==> src/rtl/shift_add_mult_pkg.sv <==
// rtl/shift_add_mult_pkg.sv - shared states, FLAG codes and widths for shift_add_mult
package shift_add_mult_pkg;

  localparam int QW = 16;
  localparam int BW = 8;
  localparam int PW = 24;

  typedef enum logic [1:0] {
    IDLE = 2'd0,
    RUN  = 2'd1,
    DONE = 2'd2
  } state_e;

  localparam logic [2:0] IDLE_F = 3'b000;
  localparam logic [2:0] BUSY_F = 3'b001;
  localparam logic [2:0] DONE_F = 3'b010;
  localparam logic [2:0] ZERO_F = 3'b011;
  localparam logic [2:0] ONE_F  = 3'b100;

endpackage

==> src/rtl/shift_add_mult.sv <==
// rtl/shift_add_mult.sv - sequential shift-add multiplier computing inQ*inB+inR over 8 RUN cycles
// Optional macro SHIFT_ADD_MULT_SPCASE_EN: inB==0 / inB==1 complete on the accepting edge.
module shift_add_mult
  import shift_add_mult_pkg::*;
(
  input  logic          CLOCK,
  input  logic          RESET,
  input  logic          LOAD,
  input  logic [QW-1:0] inQ,
  input  logic [BW-1:0] inB,
  input  logic [BW-1:0] inR,
  output logic [PW-1:0] prod,
  output logic [2:0]    FLAG,
  output logic          busy
);

  state_e        state_q, state_d;
  logic [2:0]    cnt_q, cnt_d;
  logic [QW-1:0] q_q, q_d;
  logic [BW-1:0] b_q, b_d;
  logic [PW-1:0] acc_q, acc_d;
  logic [PW-1:0] prod_q, prod_d;
  logic [2:0]    flag_q, flag_d;
  logic          busy_q, busy_d;
  logic [PW-1:0] addend;

  always_comb begin
    state_d = state_q;
    cnt_d   = cnt_q;
    q_d     = q_q;
    b_d     = b_q;
    acc_d   = acc_q;
    prod_d  = prod_q;
    flag_d  = flag_q;
    busy_d  = busy_q;
    addend  = b_q[cnt_q] ? (PW'(q_q) << cnt_q) : '0;

    case (state_q)
      IDLE, DONE: begin
        if (LOAD) begin
          q_d     = inQ;
          b_d     = inB;
          acc_d   = PW'(inR);
          cnt_d   = '0;
          state_d = RUN;
          flag_d  = BUSY_F;
          busy_d  = 1'b1;
`ifdef SHIFT_ADD_MULT_SPCASE_EN
          // Trivial multipliers bypass the iteration entirely.
          if (inB == BW'(0)) begin
            state_d = DONE;
            flag_d  = ZERO_F;
            busy_d  = 1'b0;
            prod_d  = PW'(inR);
          end else if (inB == BW'(1)) begin
            state_d = DONE;
            flag_d  = ONE_F;
            busy_d  = 1'b0;
            prod_d  = PW'(inQ) + PW'(inR);
          end
`endif
        end
      end
      RUN: begin
        acc_d = acc_q + addend;
        cnt_d = cnt_q + 3'd1;
        if (cnt_q == 3'd7) begin
          prod_d  = acc_q + addend;
          flag_d  = DONE_F;
          busy_d  = 1'b0;
          state_d = DONE;
        end else begin
          flag_d = BUSY_F;
          busy_d = 1'b1;
        end
      end
      default: state_d = IDLE;
    endcase
  end

  always_ff @(posedge CLOCK) begin
    if (RESET) begin
      state_q <= IDLE;
      cnt_q   <= '0;
      q_q     <= '0;
      b_q     <= '0;
      acc_q   <= '0;
      prod_q  <= '0;
      flag_q  <= IDLE_F;
      busy_q  <= 1'b0;
    end else begin
      state_q <= state_d;
      cnt_q   <= cnt_d;
      q_q     <= q_d;
      b_q     <= b_d;
      acc_q   <= acc_d;
      prod_q  <= prod_d;
      flag_q  <= flag_d;
      busy_q  <= busy_d;
    end
  end

  assign prod = prod_q;
  assign FLAG = flag_q;
  assign busy = busy_q;

endmodule
==> config.mk <==
export PLATFORM = ihp-sg13g2
export DESIGN_NAME = shift_add_mult
export DESIGN_NICKNAME = d
export VERILOG_FILES = /design/src/rtl/shift_add_mult_pkg.sv /design/src/rtl/shift_add_mult.sv
export SDC_FILE = /design/constraint.sdc
export NUM_CORES = 1
export LEC_CHECK = 0
export ABC_AREA = 1
export BUFFER_PORTS_ARGS = -buffer_cell sg13g2_buf_2
export CAP_MARGIN = 10
export CORE_MARGIN = 20
export CORE_UTILIZATION = 30
export CTS_CLUSTER_DIAMETER = 30
export DETAILED_ROUTE_END_ITERATION = 8
export GPL_TIMING_DRIVEN = 0
export SYNTH_ARGS = -nofsm -noshare
export SYNTH_HDL_FRONTEND = slang
export SYNTH_SLANG_ARGS = --single-unit
==> constraint.sdc <==
create_clock -name CLOCK -period 5.4 [get_ports CLOCK]
set_input_delay 0.27 -clock CLOCK [delete_from_list [all_inputs] [get_ports CLOCK]]
set_output_delay 0.27 -clock CLOCK [all_outputs]
set_load 0.01 [all_outputs]
* Word-level counts from Yosys, hierarchy flattened
Index checks and enable logic that the tools add are counted.
** Storage, ports and cells
- Bits in registers :: 81
- Word-level logic and storage cells :: 40
- Input port bits :: 35
- Output and inout bits :: 28
** Operators by class
- Add/subtract/negate cells :: 2
- Mux-type cells :: 16
- Equality and inequality tests :: 5
- Magnitude comparators :: 1
- Reduce and logical (&&, ||, !) cells :: 7
- Shifts and indexed selects :: 1
** Operators by type and width (count)
- two-way mux 24 bit :: 2
- one-hot mux 24 bit (2 select lines) :: 1
- adder 24 bit :: 1
- << shifter 16 x 3 -> 24 bit :: 1
- one-hot mux 3 bit (2 select lines) :: 2
- AND reduction 2 bit :: 4
- two-way mux 2 bit :: 3
- two-way mux 3 bit :: 2
- < comparator 3 x 4 -> 1 bit, second input constant :: 1
- != test 2 bit, second input constant :: 2
- one-hot mux 2 bit (2 select lines) :: 1
- adder 3 x 1 -> 3 bit, second input constant :: 1
- binary-select mux 1 bit (select 3 bit) :: 1
- == test 3 bit, second input constant :: 1
- two-way mux 1 bit :: 3
- == test 2 x 1 -> 1 bit, second input constant :: 1
- == test 2 bit, second input constant :: 1
- zero test 2 bit :: 1
- one-hot mux 1 bit (2 select lines) :: 1
- nonzero test 2 bit :: 1
- OR reduction 2 bit :: 1

* Depth between registers and ports, before layout
Gate-level depths: netlist of run 1.
- Depth after elaboration :: 5
- Mapped depth :: 35
- Mapped depth without buffers :: 33

* Worst setup path before layout of run 1
OpenSTA, ideal clock, no wires.
- Kind :: reg-to-reg
- Start point :: reg cnt_q[0]
- End point :: reg prod_q[21] (netlist: prod[21])
- Cell stages (with the launch flop) :: 31
- Arrival :: 2054 ps
- Period minus slack after synthesis :: 2180 ps
- Required time :: 5274 ps
- Path slack :: 3220 ps
- Path through :: dfrbpq_1 buf_16 nand2_2 nor2b_2 nor2_1 nand2_2 nand3_1 nor2b_2 a21oi_2 nand2_2 nand3_1 nand3_1 nand3_1 nand2_2 nand3_1 nand2_2 nand2_2 nand2_2 nand2_2 nand3_1 nand3_1 nand2_2 nand2_2 nand2_2 nand2_2 nand2_2 nand3_1 nand2b_2 xnor2_1 nand2_1 a21oi_1
** Between the ends
- Longest elaborated chain between the ends :: 4
- Elaborated cells between the ends (all ways) :: 7
** Ends and longest elaborated chain
- start, declared :: line shift_add_mult.sv:18 : logic [2:0] cnt_q, cnt_d;
- start signal, assigned :: line shift_add_mult.sv:93 : cnt_q <= cnt_d;
- binary-select mux 1 bit (select 3 bit) :: line shift_add_mult.sv:36 : addend = b_q[cnt_q] ? (PW'(q_q) << cnt_q) : '0;
- two-way mux 1 bit (not written as such) :: line shift_add_mult.sv:36
- two-way mux 24 bit :: line shift_add_mult.sv:36
- adder 24 bit :: line shift_add_mult.sv:68 : prod_d = acc_q + addend;
- end signal, assigned :: line shift_add_mult.sv:97 : prod_q <= prod_d;
- end, declared :: line shift_add_mult.sv:22 : logic [PW-1:0] prod_q, prod_d;
Parallel ways exist; a longest one is shown, timed or not. The select of a mux whose other input is x is not followed.
A chain may end at the register's enable or synchronous reset.

* Worst setup path after layout of run 1
- Start point :: reg cnt_q[0]
- End point :: reg acc_q[23]
** Between the ends
- Longest elaborated chain between the ends :: 5
- Elaborated cells between the ends (all ways) :: 6
** Ends and longest elaborated chain
- binary-select mux 1 bit (select 3 bit) :: line shift_add_mult.sv:36
- two-way mux 1 bit (not written as such) :: line shift_add_mult.sv:36
- two-way mux 24 bit * :: line shift_add_mult.sv:36
- adder 24 bit * :: line shift_add_mult.sv:65 : acc_d = acc_q + addend;
- one-hot mux 24 bit (2 select lines) * :: line shift_add_mult.sv:38 : case (state_q)
- end signal, assigned :: line shift_add_mult.sv:87 : acc_q <= '0;
- end signal, assigned :: line shift_add_mult.sv:96 : acc_q <= acc_d;
- end, declared :: line shift_add_mult.sv:21 : logic [PW-1:0] acc_q, acc_d;
Mark *: on every way between the ends. The rest lies on a longest branch, timed or not. The select of a mux whose other input is x is not followed.

==> results of run 1 <==
## state kept, by name, summed over array words and instances (netlist names)
| name | cells |
|---|---|
| FLAG | 2 |
| acc_q | 24 |
| b_q | 8 |
| cnt_q | 3 |
| prod | 24 |
| q_q | 16 |
| state_q | 2 |
## per-stage QoR
| stage | cells | worst slack (ns) |
|---|---|---|
| global placement | 829 | 2.85 |
| floorplan | 769 | 3.22 |
| CTS | 885 | 2.23 |
| detailed placement | 867 | 2.24 |
| finish | 885 | 2.19 |
| global route | 885 | 1.83 |
## layer usage
layer / global-route usage, % / wire length (um) / up-vias
Metal5: 0 / 0 / -
Metal4: 0.135 / 417 / 0
Metal3: 10.5 / 9670 / 72
Metal2: 14.0 / 10200 / 2094
Metal1: - / - / 2602
## cell type report
cell class	instances	area [um^2]	share of cell area, %
Inverter	81	455	4.02
Multi-Input combinational cell	487	4420	39.0
Sequential cell	79	3870	34.2
Buffer	42	421	3.72
Tie cell	80	581	5.13
Clock buffer	17	749	6.62
Clock inverter	1	5.44	0.0481
Timing Repair Buffer	98	820	7.25
## report_power, final
part	total, mW	internal, mW	switching, mW
Combinational	0.175	0.0665	0.109
Clock	0.639	0.444	0.194
Sequential	0.832	0.821	0.0107
## cell families after synthesis
kind of cell	synth area share, %
compound gates	20.2
xor+xnor	3.32
buf+inv	9.55
flops	42.2
mux	0.989
other cells	0.158
simple gates	23.6
## worst reg2reg max path: cells and delay by family, from the launching register on
kind                   cells  stage delay, ns
AND/OR/NAND/NOR           20            1.61
buffers and inverters      7            1.00
AO/OA/AOI/OAI              2            0.25
flip-flops                 1            0.23
## path summary, 6_finish.rpt
check,startpoint,end,cells after the start
max,cnt_q[0],acc_q[23],29
min reg2reg,acc_q[6],acc_q[6],2
min,inQ[14],q_q[14],3
max reg2reg,cnt_q[0],acc_q[23],29
## cell usage in the layout (no fill, tap or decap)
cell type        count
sg13g2_a21o_1        9
sg13g2_a21oi_1      96
sg13g2_a21oi_2       3
sg13g2_a221oi_1      2
sg13g2_a22oi_1       3
sg13g2_and2_1        2
sg13g2_and3_1        1
sg13g2_buf_1        69
sg13g2_buf_16       17
sg13g2_buf_2        64
sg13g2_buf_4         3
sg13g2_buf_8         4
sg13g2_dfrbpq_1     79
sg13g2_inv_1        80
sg13g2_inv_2         1
sg13g2_inv_8         1
sg13g2_mux2_1        5
sg13g2_nand2_1     113
sg13g2_nand2_2      23
sg13g2_nand2b_1     32
sg13g2_nand2b_2      1
sg13g2_nand3_1      25
sg13g2_nand3b_1      1
sg13g2_nand4_1       1
sg13g2_nor2_1       53
sg13g2_nor2b_1       6
sg13g2_nor2b_2       3
sg13g2_nor3_1        2
sg13g2_nor3_2        1
sg13g2_o21ai_1      84
sg13g2_tiehi        79
sg13g2_tielo         1
sg13g2_xnor2_1      13
sg13g2_xor2_1        8
==> Implementation_results.wiki, run 1 <==
{| class="wikitable"
! Metric !! Value
|-
| Drt drc || 0
|-
| Worst-Margin Slew || 0.266 ns
|-
| Static power due to leakage || 1200 nW
|-
| Post-layout nets || 921
|-
| YS warnings || 1
|-
| Outcome || finished, violations left
|-
| CP Launch Type || register
|-
| Dominant cell type by area after synthesis || sg13g2_dfrbpq_1
|-
| Mapped Area || 9180 um^2
|-
| Post-CTS clock slew at the launch and capture registers of the worst setup and hold paths || 0.03 ns
|-
| Vias per inst || 5.39
|-
| Fmax || 0.312 GHz
|-
| Maximum fanout count along the critical path || 8
|-
| Cts repair resizes || 0
|-
| Pin count of the biggest net entering global routing || 17
|-
| Cell variety after synth || 34
|-
| Die area || 46200 um^2
|-
| Number of endpoints with negative hold slack in the final report || 0
|-
| Number of vias after detailed routing || 4768
|-
| Total setup violations reported at the end of the flow || 0
|-
| Bufs and invs on worst path || 7
|-
| Overall die height || 215 um
|-
| Core region area || 29700 um^2
|-
| Fraction of synthesized cell area taken by the top area cell type || 42.2%
|-
| Share of the clock period used by the worst path || 59.4%
|-
| Instance area after placement || 10600 um^2
|-
| Violated checks || max-fanout violations
|-
| Clock root buffer || sg13g2_buf_8
|-
| Kind of critical path || register to register
|-
| Top cells by instance count after synthesis || sg13g2_nand2_1 (113), sg13g2_a21oi_1 (96), sg13g2_o21ai_1 (84)
|-
| Largest clock skew in the final design || 0.00337 ns
|-
| Slowest cell on the critical path || sg13g2_dfrbpq_1
|-
| Cells after synthesis || 691
|-
| Share of final-layout standard cells stronger than drive strength 1 || 13.7%
|-
| GR Util All Layers || 6.06%
|-
| Synth Flop Type || sg13g2_dfrbpq_1
|-
| Total of flip-flops plus latches after synthesis || 79
|-
| Number of cell rows || 45
|-
| Power Density || 145 nW/um^2
|-
| Final total negative setup slack || 0 ns
|-
| Dominant cell type by count on the critical path || sg13g2_nand2_2
|-
| Synthesis-to-layout area growth || 23.3%
|-
| Sequential fraction of the synthesis area || 42.2%
|-
| Wire length of the first global-routing pass || 31100 um
|-
| Hold buffer count at CTS || 0
|-
| Final antenna-violating net count || 0
|-
| Synthesized area per cell || 13.3 um^2
|-
| Number of global-route vias before repair || 4767
|-
| Tap cell instance count || 0
|-
| Min Hold Slack || 0.133 ns
|-
| Max-capacitance violation count || 0
|-
| Required time of the worst setup path || 5.57 ns
|-
| Ranking of synthesized cells by area || sg13g2_dfrbpq_1 (42%), sg13g2_a21oi_1 (9.5%), sg13g2_nand2_1 (8.9%)
|-
| Final weighted congestion in routability-driven placement || 0.497
|-
| CP endpoint kind || register
|-
| Final HPWL DP || 16600 um
|-
| Setup repair after global routing missed its margin || false
|-
| Setup repair bufs after CTS || 0
|-
| Drt initial violations || 207
|-
| Min-Delay Path Class || input pin to register
|-
| Max rail drop VDD || 0.00197 V
|-
| Dominant cell by count in the synthesized netlist || sg13g2_nand2_1
|-
| Chip width || 215 um
|-
| Iteration count of the initial detailed-routing pass || 4
|-
| Max-slew headroom || 89.4%
|-
| Number of antenna violations at the first check in global routing || 0
|-
| Final Critical Period || 3.21 ns
|-
| Post-detailed-routing wire length || 20300 um
|-
| Total CTS buffers || 17
|-
| Number of primary I/O pins || 63
|-
| Filler cells || 1968
|-
| Maximum buffer depth of the clock tree || 2
|-
| Final max-slew violation count || 0
|-
| Number of port buffers || 60
|-
| Worst R2R Setup Slack || 2.19 ns
|-
| Number of sinks on the clock net || 79
|-
| Antenna diode count || 0
|-
| Max-fanout violation count || 1
|-
| Final Instance Area || 11300 um^2
|-
| Detail-routed net length per standard cell || 22.9 um
|-
| Peak per-stage delay on the critical path || 0.23 ns
|-
| Final Core Density || 38.1%
|-
| Family of cells with the greatest summed delay on the critical path || simple AND/OR/NAND/NOR gates
|-
| Starting utilization of the core area || 30.9%
|-
| Crit path DAT || 3.37 ns
|-
| Total design power || 1.65 mW
|-
| # H-tree levels || 4
|-
| Clock tree from TritonCTS || done
|-
| Clock latency of the later-clocked register in the worst-skew pair || 0.30 ns
|-
| Gr ovfl total || 0
|}
No activity file was read; power rests on OpenSTA's default activity.
==> run 2, diff against run 1 <==
==> constraint.sdc (replaced) <==
create_clock -name CLOCK -period 3.29 [get_ports CLOCK]
set_input_delay 0.1645 -clock CLOCK [delete_from_list [all_inputs] [get_ports CLOCK]]
set_output_delay 0.1645 -clock CLOCK [all_outputs]
set_load 0.01 [all_outputs]
==> Implementation_results.wiki, run 2 (same netlist as run 1, synthesis figures left out) <==
{| class="wikitable"
! Metric !! Value
|-
| Maximum fanout count along the critical path || 8
|-
| CP Launch Type || register
|-
| GR Util All Layers || 6.06%
|-
| Static power due to leakage || 1190 nW
|-
| Worst-Margin Slew || 0.258 ns
|-
| Instance area after placement || 10600 um^2
|-
| Pin count of the biggest net entering global routing || 17
|-
| Fmax || 0.343 GHz
|-
| Most frequent standard cell in the layout excluding fill and tap cells || sg13g2_nand2_1
|-
| Vias per inst || 5.38
|-
| Final antenna-violating net count || 0
|-
| CP endpoint kind || register
|-
| Final Instance Area || 11300 um^2
|-
| Total Metal3 wirelength after detailed routing || 9620 um
|-
| Number of global-route vias before repair || 4771
|-
| Number of cell rows || 45
|-
| Tap cell instance count || 0
|-
| Final HPWL DP || 16600 um
|-
| # H-tree levels || 4
|-
| Share of final-layout standard cells stronger than drive strength 1 || 14.0%
|-
| Max-capacitance violation count || 0
|-
| R2r startpoint || cnt_q[0]
|-
| Count of cells along the worst register-to-register path || 29
|-
| Largest clock skew in the final design || 0.00295 ns
|-
| Non-Filler Instances || 886
|-
| Maximum buffer depth of the clock tree || 2
|-
| Worst slack, placed || 0.128 ns
|-
| Crit Reg-Reg Endpoint || acc_q[23]
|-
| Final Core Density || 38.2%
|-
| Clock tree from TritonCTS || done
|-
| Share of the clock period used by the worst path || 88.6%
|-
| Hold endpoint || q_q[14]
|-
| Outcome || finished, violations left
|-
| Antenna diode count || 0
|-
| Cell depth of the worst hold path || 3
|-
| Synthesis-to-layout area growth || 23.6%
|-
| Kind of critical path || register to register
|-
| Iteration count of the initial detailed-routing pass || 4
|-
| Peak per-stage delay on the critical path || 0.23 ns
|-
| Detail-routed net length per standard cell || 22.9 um
|-
| Total setup violations reported at the end of the flow || 0
|-
| Starting utilization of the core area || 30.9%
|-
| Setup slack after layout || 0.374 ns
|-
| Post-CTS clock slew at the launch and capture registers of the worst setup and hold paths || 0.03 ns
|-
| Crit path DAT || 3.08 ns
|-
| Power Density || 238 nW/um^2
|-
| Overall die height || 215 um
|-
| Metal4 wirelength from detailed routing || 518 um
|-
| Post-layout nets || 922
|-
| Metal2 WL || 10100 um
|-
| Number of primary I/O pins || 63
|-
| Wire length of the first global-routing pass || 31100 um
|-
| Top library cells by usage in the layout, fill and taps aside || sg13g2_nand2_1 (113), sg13g2_a21oi_1 (96), sg13g2_o21ai_1 (84)
|-
| Worst R2R Setup Slack || 0.37 ns
|-
| Clock latency of the later-clocked register in the worst-skew pair || 0.30 ns
|-
| Dpl cells || 867
|-
| Gr ovfl total || 0
|-
| Number of port buffers || 60
|-
| Core region area || 29700 um^2
|-
| Final total negative setup slack || 0 ns
|-
| Number of antenna violations at the first check in global routing || 0
|-
| Final weighted congestion in routability-driven placement || 0.497
|-
| Number of sinks on the clock net || 79
|-
| Setup repair after global routing missed its margin || false
|-
| Max-slew headroom || 89.7%
|-
| Drt drc || 0
|-
| Max-fanout violation count || 1
|-
| Max rail drop VDD || 0.00323 V
|-
| Chip width || 215 um
|-
| Slowest cell on the critical path || sg13g2_dfrbpq_1
|-
| Number of endpoints with negative hold slack in the final report || 0
|-
| Drt initial violations || 187
|-
| Min-Delay Path Class || input pin to register
|-
| Die area || 46200 um^2
|-
| Start point of the worst hold path || inQ[14]
|-
| Violated checks || max-fanout violations
|-
| Clock root buffer || sg13g2_buf_8
|-
| Total CTS buffers || 17
|-
| Number of vias after detailed routing || 4771
|-
| Post-detailed-routing wire length || 20300 um
|-
| Final Critical Period || 2.92 ns
|-
| Required time of the worst setup path || 3.46 ns
|-
| Final max-slew violation count || 0
|-
| Dominant cell type by count on the critical path || sg13g2_nand2_2
|-
| Setup repair bufs after CTS || 0
|}
-- run 2: cell count changes in the layout (fill, tap and decap cells not counted), sizes merged --
cell,previous run,this run
dlygate4sd3,0,1
-- run 2: where the power goes --
part	internal (mW)	total, mW	switching [mW]
clock	0.728	1.05	0.319
sequential	1.35	1.37	0.0175
combinational	0.111	0.288	0.177
-- run 2: final cells by class --
cell class	count	area, um^2
clock buffer	17	749
buffer	42	421
inverter	81	455
clock inverter	1	5.44
tie	80	581
sequential	79	3870
fill	1966	18400
multi-input combinational	487	4420
timing repair buffer	99	842
-- run 2: stage by stage --
step	hold slack, ns	power [mW]
finish	0.0284	2.70
global placement	0.294	1.64
global route	0.00414	2.80
detailed placement	0.298	1.66
CTS	0.00234	2.72
floorplan	0.264	1.57
-- run 2: worst max-delay path: cells and delay by family (launching register included) --
kind            cells  cell delay, ns
simple gates       20            1.55
compound gates      2            0.23
flops               1            0.23
buf+inv             7            0.78
-- run 2: repair_timing --
| item | in CTS | in global routing |
|---|---|---|
| resized for setup | 0 | 3 |
| endpoints found under the setup margin | 0 | 13 |
| hold endpoints to repair | 1 | 0 |
| hold buffers | 1 | 0 |
-- run 2: worst max-delay path by stage --
stage | from | end | slack (ns) | depth (start not counted)
2_1_floorplan | cnt_q[0] | prod[21] | 1.11 | 30
3_3_place_gp | cnt_q[0] | acc_q[23] | 0.74 | 30
3_5_place_dp | cnt_q[0] | acc_q[23] | 0.13 | 29
4_1_cts | cnt_q[0] | acc_q[23] | 0.12 | 29
5_1_grt | cnt_q[0] | prod[21] | 0.02 | 33
6_report | cnt_q[0] | acc_q[23] | 0.37 | 29
-- run 2: layer usage --
| metal | track usage [%] | vias to the layer above | share of wire (%) |
|---|---|---|---|
| Metal1 | - | 2604 | - |
| Metal5 | 0 | - | 0.27 |
| Metal4 | 0.135 | 7 | 2.6 |
| Metal2 | 14.0 | 2074 | 50 |
| Metal3 | 10.5 | 86 | 47 |
